## src/rtl/imem_loader.sv

```systemverilog
// imem_loader: boot-time writer for the CORE instruction memory.
// Takes a byte stream (first byte = word count N), packs bytes little-endian
// into IW-bit words, writes them to addresses 0..N-1 and then releases the
// CORE by raising start. A bad header parks the block in ERR until reset.
module imem_loader #(
    parameter int IMW = 4,
    parameter int IW  = 32
) (
    input  logic           clk,
    input  logic           rst,
    input  logic           in_valid,
    input  logic [7:0]     in_data,
    output logic           in_ready,
    output logic           im_we,
    output logic [IMW-1:0] im_addr,
    output logic [IW-1:0]  im_wdata,
    output logic           start,
    output logic           busy,
    output logic           err,
    output logic [IMW:0]   words_loaded
);

    localparam int BPW   = IW / 8;
    localparam int BCW   = (BPW > 1) ? $clog2(BPW) : 1;
    localparam int DEPTH = 1 << IMW;

    localparam logic [1:0] ST_HDR  = 2'd0;
    localparam logic [1:0] ST_LOAD = 2'd1;
    localparam logic [1:0] ST_DONE = 2'd2;
    localparam logic [1:0] ST_ERR  = 2'd3;

    localparam logic [BCW-1:0] LAST_BYTE = BCW'(BPW - 1);
    localparam logic [BCW-1:0] BC_ZERO   = BCW'(0);
    localparam logic [BCW-1:0] BC_ONE    = BCW'(1);
    localparam logic [IMW:0]   WL_ONE    = (IMW+1)'(1);

    logic [1:0]     state_r;
    logic [1:0]     state_nxt_s;
    logic [BCW-1:0] byte_cnt_r;
    logic [IW-1:0]  word_buf_r;
    logic [IW-1:0]  word_next_s;
    logic [IMW:0]   n_r;
    logic           accept_s;
    logic           hdr_ok_s;
    logic           word_done_s;
    logic           last_word_s;
    logic           in_ready_s;

    logic           im_we_r;
    logic [IMW-1:0] im_addr_r;
    logic [IW-1:0]  im_wdata_r;
    logic           start_r;
    logic           busy_r;
    logic           err_r;
    logic [IMW:0]   words_loaded_r;

    // Handshake and per-byte decode; in_ready depends on state only.
    always_comb begin
        in_ready_s  = (state_r == ST_HDR) || (state_r == ST_LOAD);
        accept_s    = in_valid && in_ready_s;
        hdr_ok_s    = (in_data != 8'd0) && ({24'd0, in_data} <= 32'(DEPTH));
        word_done_s = (byte_cnt_r == LAST_BYTE);
        last_word_s = ((words_loaded_r + WL_ONE) == n_r);
    end

    // Insert the incoming byte into its little-endian lane of the partial word.
    always_comb begin
        word_next_s = word_buf_r;
        word_next_s[8*byte_cnt_r +: 8] = in_data;
    end

    // Next-state logic: header check, word counting, terminal DONE/ERR.
    always_comb begin
        state_nxt_s = state_r;
        case (state_r)
            ST_HDR: begin
                if (accept_s) begin
                    state_nxt_s = hdr_ok_s ? ST_LOAD : ST_ERR;
                end else begin
                    state_nxt_s = ST_HDR;
                end
            end
            ST_LOAD: begin
                if (accept_s && word_done_s && last_word_s) begin
                    state_nxt_s = ST_DONE;
                end else begin
                    state_nxt_s = ST_LOAD;
                end
            end
            ST_DONE: state_nxt_s = ST_DONE;
            ST_ERR:  state_nxt_s = ST_ERR;
            default: state_nxt_s = ST_ERR;
        endcase
    end

    // State, byte assembly and registered memory-write / status outputs.
    always_ff @(posedge clk) begin
        if (rst) begin
            state_r        <= ST_HDR;
            byte_cnt_r     <= BC_ZERO;
            word_buf_r     <= {IW{1'b0}};
            n_r            <= {(IMW+1){1'b0}};
            im_we_r        <= 1'b0;
            im_addr_r      <= {IMW{1'b0}};
            im_wdata_r     <= {IW{1'b0}};
            start_r        <= 1'b0;
            busy_r         <= 1'b0;
            err_r          <= 1'b0;
            words_loaded_r <= {(IMW+1){1'b0}};
        end else begin
            state_r <= state_nxt_s;
            busy_r  <= (state_nxt_s == ST_LOAD);
            err_r   <= (state_nxt_s == ST_ERR);
            // start lags DONE by one cycle so it follows the final write pulse.
            start_r <= (state_r == ST_DONE);
            im_we_r <= 1'b0;

            if (accept_s && (state_r == ST_HDR) && hdr_ok_s) begin
                n_r <= (IMW+1)'(in_data);
            end

            if (accept_s && (state_r == ST_LOAD)) begin
                if (word_done_s) begin
                    byte_cnt_r     <= BC_ZERO;
                    word_buf_r     <= {IW{1'b0}};
                    im_we_r        <= 1'b1;
                    im_addr_r      <= words_loaded_r[IMW-1:0];
                    im_wdata_r     <= word_next_s;
                    words_loaded_r <= words_loaded_r + WL_ONE;
                end else begin
                    byte_cnt_r <= byte_cnt_r + BC_ONE;
                    word_buf_r <= word_next_s;
                end
            end
        end
    end

    assign in_ready     = in_ready_s;
    assign im_we        = im_we_r;
    assign im_addr      = im_addr_r;
    assign im_wdata     = im_wdata_r;
    assign start        = start_r;
    assign busy         = busy_r;
    assign err          = err_r;
    assign words_loaded = words_loaded_r;

endmodule

```

## config.mk

```make
export PLATFORM = ihp-sg13g2
export DESIGN_NAME = imem_loader
export DESIGN_NICKNAME = d
export VERILOG_FILES = /design/src/rtl/imem_loader.sv
export SDC_FILE = /design/constraint.sdc
export NUM_CORES = 1
export LEC_CHECK = 0
export ABC_AREA = 1
export CORE_MARGIN = 22
export CORE_UTILIZATION = 55
export CTS_CLUSTER_DIAMETER = 40
export CTS_CLUSTER_SIZE = 8
export DETAILED_ROUTE_END_ITERATION = 8
export DONT_BUFFER_PORTS = 1
export GPL_TIMING_DRIVEN = 1
export PLACE_DENSITY = 0.78
export SLEW_MARGIN = 20
export SYNTH_ARGS = -nofsm -noshare
export SYNTH_HDL_FRONTEND = slang
export SYNTH_SLANG_ARGS = --single-unit
```

## constraint.sdc

```tcl
create_clock -name clk -period 1.06 [get_ports clk]
set_input_delay 0.212 -clock clk [delete_from_list [all_inputs] [get_ports clk]]
set_output_delay 0.212 -clock clk [all_outputs]
set_load 0.05 [all_outputs]
```

==> implementation parameters, run 1 <==
Parameter                              Value

Outcome
  Outcome    complete, but fails checks
  Violated checks    max-fanout violations, negative setup slack

Clock network
  Clock-pin slew reported for the worst setup and hold paths after clock tree synthesis    approximately 30 ps
  Clock Path Buffers    2
  Root Buffer    buf_4
  Clock buffer count from CTS    17
  Depth of the CTS H-tree    4
  Clock tree from TritonCTS    done
  Total number of clock tree sinks    78
  Insertion delay to the later sink of the worst-skew pair    330 ps

Setup path
  Number of buffers and inverters on the critical path    3
  CP Launch Type    flop
  Critical path peak fanout    3
  Kind of cell adding the most delay to the critical path    simple AND/OR/NAND/NOR gates
  Crit Path Category    flop to flop
  Kind of end point of the critical path    flop
  CP max-delay cell    dfrbpq_2
  CP Data Arrival Time    1330 ps
  Delay contributed by the slowest stage of the critical path    190 ps
  Critical path, cell by cell    inv_4, nand3_1, buf_1, nor2_2, buf_1, nand2_2, nor2_2, nand2_2, nor2_2, nand2_2, nand2_2, nor2_2
  Endpoint required time on the critical path    1270 ps

Timing
  Final clock skew    3.26 ps
  Final cycle utilization of the critical path    106%
  Final Hold Fails    0
  RSZ-0062 raised after global routing    yes
  Slew Viols, Final    0
  Post-route worst setup slack    -61.7 ps
  Final critical-path required period    approximately 1100 ps
  Max transition margin    between 80 and 90%
  Final setup violation count    38
  Number of max-fanout violations in the final report    1
  Achievable clock frequency    892 MHz
  Actual transition at the worst max-transition pin    269 ps

Final layout
  Fraction of layout instances using a drive strength above 1    a little under a fifth
  Relative area change from synthesis to final layout    32.6%
  Sequential standard cell area    3830 µm²
  Area taken by multi-input logic gates    roughly 2300 µm²
  Antenna diode count    0
  Filler-free cell count of the finished design    588
  Fill cell total of the finished layout    between 400 and 500
  Net count reported at finish    586
  Post-layout utilization of the core    approximately three quarters

Die
  Boundary Pins    57
  Width of the die    153 µm
  N_taps    0
  Die span in y    153 µm
  Cell row count    28
  Starting density of the core    56.7%
  Total core area    about 12000 µm²
  Area of the die    23400 µm²

Place
  Hpwl dp    around 9400 µm
  Total of buffers placed on input and output ports    0
  GPL Wtd Cong    between 0.5 and 0.6
  Total placed cells including tap cells    530

Global routing
  Overall routing resource usage    under 10%
  Total overflow reported by the global router    0
  Maximum number of pins on one net before global-route repair    27
  Antenna violations before repair    0
  Vias in the first global route    approximately 3100
  Global-route wire length before repair    21100 µm

Pwr
  Total power    6.44 mW
  Leakage component of the power    241 nW
  PD cells    743 nW/µm²
  Max IR drop VDD    0.0139 V

Synthesis
  Mean cell area of the mapped netlist    15.8 µm²
  Cell types with the largest area share after synthesis    dfrbpq_1, nand2_1, o21ai_1
  Top cell type by total area after synthesis    dfrbpq_1
  Number of distinct library cells after synthesis    21
  Cell area after synthesis    6540 µm²
  Fraction of the yosys area taken by sequential cells    58.4%
  Gate count of the mapped netlist    414
  Number of storage elements in the synthesis netlist    78
  Warning count from the yosys run    1
  Fraction of synthesized cell area taken by the top area cell type    58.4%

Run
  Max capacitance violation total    0

Routing
  Via count normalized by instance count    5.36
  Number of nets with antenna violations after detailed routing    0
  Sum of routed wire length over all layers    13500 µm
  Count of TritonRoute iterations in the first routing pass    4
  Wirelength per Cell    22.9 µm
  Via count    3153
  Remaining routing DRC violations    0
  Starting DRT DRC Count    252

Worst hold path
  Path class of the lowest-slack min-delay path    primary input to flop
==> worst register-to-register path, stage by stage (launching register included) <==
cell,delay (ps)
dfrbpq_2,190
inv_4,30
nand3_1,100
buf_1,100
nor2_2,80
buf_1,100
nand2_2,60
nor2_2,60
nand2_2,60
nor2_2,60
nand2_2,80
nand2_2,50
nor2_2,30
==> layout make-up <==
cell class | instances | share of cell area [%]
sequential | 78 | 44.1
timing repair buffer | 88 | 13.0
multi-input combinational | 251 | 26.7
tie | 78 | 6.52
clock buffer | 30 | 5.60
inverter | 61 | 3.91
clock inverter | 2 | 0.125
==> placed cells by master, fill, tap and decap left out <==
cell           instances
nand4_1                1
buf_2                 11
dfrbpq_2               3
dlygate4sd3_1          9
nor2b_1                4
buf_1                 59
nand3_1                9
inv_4                  1
a22oi_1               24
nor2_2                 6
o21ai_1               62
tiehi                 78
nand2b_1               2
nor2_1                38
nor2b_2                1
a21oi_1               15
nand2_2               45
buf_4                  5
inv_1                 61
buf_8                 31
nand2_1               36
nor3_1                 2
dfrbpq_1              75
xor2_1                 1
a21oi_2                1
xnor2_1                3
buf_16                 3
nor3_2                 1
inv_2                  1
==> report_power, final <==
| group | switching (mW) | internal (mW) | total (mW) |
|---|---|---|---|
| Clock | 0.786 | 1.28 | 2.06 |
| Sequential | 0.0276 | 4.03 | 4.06 |
| Combinational | 0.205 | 0.117 | 0.322 |
==> per-stage QoR <==
step	worst slack, ps	TNS, ps	area, µm²	hold slack (ps)
2_1_floorplan	-25.6	-368	7270	267
3_3_place_gp	35.8	0	7530	285
3_5_place_dp	-209	-1540	7530	290
4_1_cts	-38.1	-709	8450	6.91
5_1_grt	-132	-3250	8680	31.7
6_report	-61.7	-1120	8680	33.6
==> flip-flops by register name (all words and copies together) (netlist names) <==
name	count
busy	1
byte_cnt_r	2
err	1
im_addr	4
im_wdata	32
im_we	1
n_r	5
start	1
state_r	2
word_buf_r	24
words_loaded	5
==> cells in the mapped netlist <==
master,number
buf_1,13
tiehi,1
nand2_1,81
a21oi_1,16
buf_8,2
nor2_2,2
a22oi_1,24
inv_2,2
buf_4,7
dfrbpq_1,78
nand3_1,9
xor2_1,1
inv_1,59
xnor2_1,3
nor3_1,3
nor2_1,42
o21ai_1,62
nor2b_1,5
nand2b_1,2
buf_2,1
nand4_1,1
==> layer usage <==
layer,routed length [µm],part of all wire [%],vias up,track usage (%)
Metal3,5270,39,109,11.1
Metal2,7440,55,1396,22.4
Metal5,0,0,-,0
Metal1,-,-,1648,-
Metal4,741,5.5,0,0.157
==> what timing repair did <==
action | in CTS | in global routing
hold buffers | 9 | 0
pin swaps | 2 | 6
endpoints found under the hold margin | 34 | 0
setup buffers | 7 | 7
resized for setup | 34 | 34
setup endpoints to repair | 25 | 70
==> final timing paths <==
path	from	end	slack [ps]	cells after the start
worst min register to register	im_wdata[11]	im_wdata[11]	290	2
worst max register to register	state_r[1]	err	-60	12
worst max-delay path	state_r[1]	err	-60	12
worst min-delay path	in_data[0]	n_r[0]	30	2
==> cells by family after synthesis <==
logic type,Yosys count,synth area share (%)
other,1,0.111
AOI/OAI and AO/OA,102,14.8
xor gates and xnor gates,4,0.888
buffers and inverters,84,8.99
DFF,78,58.4
and+or+nand+nor,145,16.8
Note: power is estimated with default switching activity, not from simulation.
==> inputs of run 2 (changes only) <==
--- a/config.mk
+++ b/config.mk
@@ -14,6 +14,8 @@
 export DONT_BUFFER_PORTS = 1
 export GPL_TIMING_DRIVEN = 1
 export PLACE_DENSITY = 0.78
+export SETUP_SLACK_MARGIN = 0.15
+export SKIP_LAST_GASP = 1
 export SLEW_MARGIN = 20
 export SYNTH_ARGS = -nofsm -noshare
 export SYNTH_HDL_FRONTEND = slang
==> run 2 against run 1 <==
The run ends with negative hold slack, max-fanout violations, negative setup slack unresolved. Clock skew grew 5.4 ps. Worst setup slack lost 86 ps. Design area grew 6.3%. Critical path depth shrank 3. Combinational power grew 17%. Clock-buffer cell count is the same. Register-to-register slack lost 90 ps. Global-route usage is essentially flat. Worst hold slack lost 100 ps. Critical endpoint is now word_buf_r[13]. Largest cell class unchanged.
==> implementation parameters, run 2 (synthesized netlist as in run 1, its figures left out) <==
Parameter                              Value

Pwr
  Leakage component of the power    230 nW
  Max IR drop VDD    0.00799 V
  PD cells    708 nW/µm²

Clock network
  Clock Path Buffers    2
  Root Buffer    buf_4
  Depth of the CTS H-tree    4
  Clock buffer count from CTS    17
  Clock tree from TritonCTS    done
  Clock-pin slew reported for the worst setup and hold paths after clock tree synthesis    40 ps
  Insertion delay to the later sink of the worst-skew pair    340 ps
  Total number of clock tree sinks    slightly below 80

Final layout
  Fill cell total of the finished layout    408
  Most common cell after layout, fill and taps aside    tiehi
  Flip-flop count of the largest register, all copies and words added    32
  Top library cells by usage in the layout, fill and taps aside    tiehi, o21ai_1, inv_1
  Post-layout utilization of the core    80.0%
  Fraction of layout instances using a drive strength above 1    30.5%
  Relative area change from synthesis to final layout    41.0%
  Filler-free cell count of the finished design    600
  Net count reported at finish    598
  Antenna diode count    0

Global routing
  Antenna violations before repair    0
  Maximum number of pins on one net before global-route repair    29
  Total overflow reported by the global router    0
  Global-route wire length before repair    21100 µm
  Overall routing resource usage    8.10%
  Vias in the first global route    roughly 3100

Die
  Cell row count    28
  Die span in y    153 µm
  Boundary Pins    57
  Area of the die    23400 µm²
  Total core area    11500 µm²
  N_taps    0
  Width of the die    153 µm
  Starting density of the core    56.7%

Routing
  Via count normalized by instance count    5.87
  Sum of routed wire length over all layers    15800 µm
  Number of nets with antenna violations after detailed routing    0
  Count of TritonRoute iterations in the first routing pass    5
  Remaining routing DRC violations    0
  Via count    about 3500
  Wirelength per Cell    26.3 µm
  Starting DRT DRC Count    394

Place
  Total placed cells including tap cells    between 500 and 600
  Total of buffers placed on input and output ports    0
  GPL Wtd Cong    0.504
  Pre-CTS setup slack    -62.9 ps
  Hpwl dp    between 9000 and 10000 µm

Timing
  Final Hold Fails    26
  Achievable clock frequency    828 MHz
  Actual transition at the worst max-transition pin    approximately 260 ps
  Final clock skew    between 8 and 9 ps
  Worst hold slack    -69.4 ps
  Setup total negative slack    -2480 ps
  Final setup violation count    65
  Max transition margin    between 80% and 90%
  RSZ-0062 raised after global routing    yes
  Final cycle utilization of the critical path    114%
  Slew Viols, Final    0
  Number of max-fanout violations in the final report    1
  Final critical-path required period    1210 ps
  Post-route worst setup slack    -148 ps

Run
  Max capacitance violation total    0

Setup path
  CP max-delay cell    dfrbpq_2
  Logic depth of the worst setup path including buffers    9
  Logic depth of the worst register-to-register path    9
  Critical path, cell by cell    inv_4, nand3_1, buf_1, buf_2, nor2b_2, buf_2, buf_8, a22oi_1, nor2_1
  CP Data Arrival Time    1410 ps
  Kind of end point of the critical path    flop
  Endpoint required time on the critical path    1260 ps
  Most prevalent standard cell on the critical path    buf_2
  Crit Path Category    flop to flop
  Delay contributed by the slowest stage of the critical path    200 ps
  CP Launch Type    flop
  Kind of cell adding the most delay to the critical path    buffers and inverters
  Critical path peak fanout    6
  Number of buffers and inverters on the critical path    5

Worst hold path
  Worst hold stages    1
  Path class of the lowest-slack min-delay path    primary input to flop

Outcome
  Violated checks    negative hold slack, max-fanout violations, negative setup slack
  Outcome    complete, but fails checks
## run 2: per-layer routing
| layer | track usage [%] | wire length (µm) |
|---|---|---|
| Metal2 | 22.5 | 8520 |
| Metal3 | 11.0 | 5880 |
| Metal4 | 0.333 | 1330 |
| Metal5 | 0 | 26 |
## run 2: metrics by stage
| step | cell area (µm²) | power (mW) |
|---|---|---|
| floorplan | 7300 | 4.28 |
| global placement | 7500 | 4.33 |
| detailed placement | 7500 | 4.34 |
| CTS | 8620 | 6.46 |
| global route | 9220 | 6.72 |
| finish | 9220 | 6.53 |
## run 2: path summary, 6_finish.rpt
path | startpoint | end | slack (ps)
setup reg to reg | state_r[1] | word_buf_r[13] | -150
hold reg to reg | im_wdata[18] | im_wdata[18] | 300
hold / removal | rst | start | -70
setup / recovery | state_r[1] | word_buf_r[13] | -150
## run 2: what timing repair did
item,CTS,global route
cloned,0,0
hold endpoints to repair,34,28
hold buffers,8,2
resized for setup,66,91
setup buffers,20,20
endpoints found under the setup margin,87,119
pin swaps,16,14
## run 2: area by class of cell
cell class                      count  area, µm²  area share [%]
Timing Repair Buffer              100       1550            16.8
Sequential cell                    78       3890            42.2
Multi-Input combinational cell    251       2380            25.8
Tie cell                           78        566            6.14
Clock buffer                       30        486            5.27
Clock inverter                      2       10.9           0.118
Inverter                           61        348            3.78
## run 2: report_power, final
part / switching, mW / total, mW / internal (mW)
clock: 0.809 / 2.09 / 1.28
sequential: 0.0304 / 4.07 / 4.04
combinational: 0.226 / 0.376 / 0.150
==> inputs of run 3 (changes only) <==
--- a/config.mk
+++ b/config.mk
@@ -13,6 +13,7 @@
 export DETAILED_ROUTE_END_ITERATION = 8
 export DONT_BUFFER_PORTS = 1
 export GPL_TIMING_DRIVEN = 1
+export MAX_ROUTING_LAYER = Metal4
 export PLACE_DENSITY = 0.78
 export SETUP_SLACK_MARGIN = 0.15
 export SKIP_LAST_GASP = 1
==> run 3 against run 2 <==
The flow still finishes with violations (negative hold slack, max-fanout violations, negative setup slack). Cell count shrank 0.33%. Sequential share of layout area grew 0.31 points. Design area shrank 0.59%. Power is essentially flat. Sequential power is essentially flat. Worst setup slack gained 87 ps. Register-to-register slack gained 90 ps. Critical path type unchanged.
==> implementation parameters, run 3 (synthesized netlist as in run 1, its figures left out) <==
Parameter                              Value

Setup path
  Critical path, cell by cell    inv_1, nand2_1, buf_1, o21ai_1, a22oi_1, nor2_1
  Endpoint required time on the critical path    1270 ps
  CP Launch Type    flop
  Critical path peak fanout    8
  CP max-delay cell    dfrbpq_1
  CP Data Arrival Time    roughly 1300 ps
  R2R setup slack    -60 ps
  Startpoint of the most critical setup path    byte_cnt_r[1]
  Kind of end point of the critical path    flop
  Delay contributed by the slowest stage of the critical path    230 ps
  Reg2Reg Launch Point    byte_cnt_r[1]
  Crit Path Category    flop to flop

Final layout
  Fraction of layout instances using a drive strength above 1    29.9%
  Net count reported at finish    around 600
  Sequential standard cell area    3900 µm²
  Top library cells by usage in the layout, fill and taps aside    tiehi, o21ai_1, inv_1
  Flip-flop count of the largest register, all copies and words added    32
  Area taken by multi-input logic gates    2360 µm²
  Antenna diode count    0
  Relative area change from synthesis to final layout    40.2%
  Post-layout utilization of the core    ~80%
  Fill cell total of the finished layout    411
  Most common cell after layout, fill and taps aside    tiehi

Routing
  Wirelength per Cell    25.7 µm
  Count of TritonRoute iterations in the first routing pass    4
  Via count    between 3000 and 4000
  Routed length on Metal3    5810 µm
  Sum of routed wire length over all layers    15300 µm
  Sum of routed wire segments on Metal2    roughly 8400 µm
  Remaining routing DRC violations    0
  Number of nets with antenna violations after detailed routing    0
  Via count normalized by instance count    about 5.7
  Starting DRT DRC Count    between 200 and 300
  Metal4 wire length    about 1200 µm

Die
  Die span in y    153 µm
  Area of the die    23400 µm²
  Starting density of the core    roughly 57%
  Boundary Pins    57
  Cell row count    28
  Width of the die    153 µm
  Total core area    11500 µm²
  N_taps    0

Place
  GPL Wtd Cong    0.622
  Pre-CTS setup slack    -62.9 ps
  Total of buffers placed on input and output ports    0
  Hpwl dp    9370 µm

Pwr
  PD cells    between 700 and 800 nW/µm²
  Leakage component of the power    232 nW
  Max IR drop VDD    approximately 0.011 V
  Total power    6.53 mW

Timing
  Slew Viols, Final    0
  Actual transition at the worst max-transition pin    230 ps
  Setup total negative slack    -310 ps
  Number of max-fanout violations in the final report    1
  Worst hold slack    -68.8 ps
  Post-route worst setup slack    -60.4 ps
  Achievable clock frequency    893 MHz
  Max transition margin    ~90%
  Final critical-path required period    1120 ps
  RSZ-0062 raised after global routing    yes
  Final clock skew    8.86 ps
  Final Hold Fails    26
  Final cycle utilization of the critical path    106%
  Final setup violation count    15

Clock network
  Clock-pin slew reported for the worst setup and hold paths after clock tree synthesis    40 ps
  Clock tree from TritonCTS    done
  Insertion delay to the later sink of the worst-skew pair    between 300 and 400 ps
  Clock Path Buffers    2
  Clock buffer count from CTS    17
  Root Buffer    buf_4
  Total number of clock tree sinks    78
  Depth of the CTS H-tree    4

Worst hold path
  Path class of the lowest-slack min-delay path    primary input to flop
  Hold Path Origin    rst

Global routing
  Total overflow reported by the global router    0
  Vias in the first global route    roughly 3100
  Antenna violations before repair    0
  Global-route wire length before repair    21100 µm
  Overall routing resource usage    11.2%
  Maximum number of pins on one net before global-route repair    29

Outcome
  Violated checks    negative hold slack, max-fanout violations, negative setup slack
  Outcome    complete, but fails checks

Run
  Max capacitance violation total    0
## run 3: cell count changes in the layout (fill, tap and decap cells not counted), moves of 2 or more
cell / previous run / this run
nand2_1: 32 / 34
dfrbpq_1: 40 / 37
dfrbpq_2: 38 / 41
buf_8: 47 / 44
nand2_2: 49 / 47
## run 3: what timing repair did
item                                    in CTS  in global routing
endpoints found under the setup margin      87                122
hold buffers                                 8                  1
hold endpoints to repair                    34                 27
pin swaps                                   16                 15
gates resized for setup                     66                 85
setup buffers                               20                 19
## run 3: final cells by class
class	instances	share of cell area (%)
repair buffers	98	16.4
tie cells	78	6.17
flip-flops and latches	78	42.5
inverters	61	3.80
clock buffers	30	5.30
multi-input cells	251	25.7
clock inverters	2	0.119
## run 3: final timing paths
| kind | endpoint | cells past startpoint |
|---|---|---|
| setup / recovery | word_buf_r[13] | 6 |
| hold / removal | start | 1 |
| setup reg to reg | word_buf_r[13] | 6 |
| hold reg to reg | im_wdata[20] | 2 |
## run 3: stage by stage
step	instances	cell area (µm²)
final	598	9170
after CTS	578	8620
after detailed placement	518	7500
after global placement	518	7500
after floorplan	491	7300
after global routing	598	9170
## run 3: critical path, delay by kind of cell, from the launching register on
family / cells / cell delay [ps]
AOI/OAI and AO/OA: 2 / 320
buffers and inverters: 2 / 250
DFF: 1 / 230
and+or+nand+nor: 2 / 190
## run 3: where the power goes
part | total [mW] | internal [mW] | switching (mW)
Clock | 2.10 | 1.28 | 0.818
Combinational | 0.363 | 0.144 | 0.219
Sequential | 4.07 | 4.04 | 0.0295
## run 3: layer usage
metal,global-route usage [%],up-vias,part of all wire [%]
Metal1,-,1666,-
Metal5,-,-,0
Metal2,22.1,1569,55
Metal4,0.548,0,7.5
Metal3,11.0,184,38
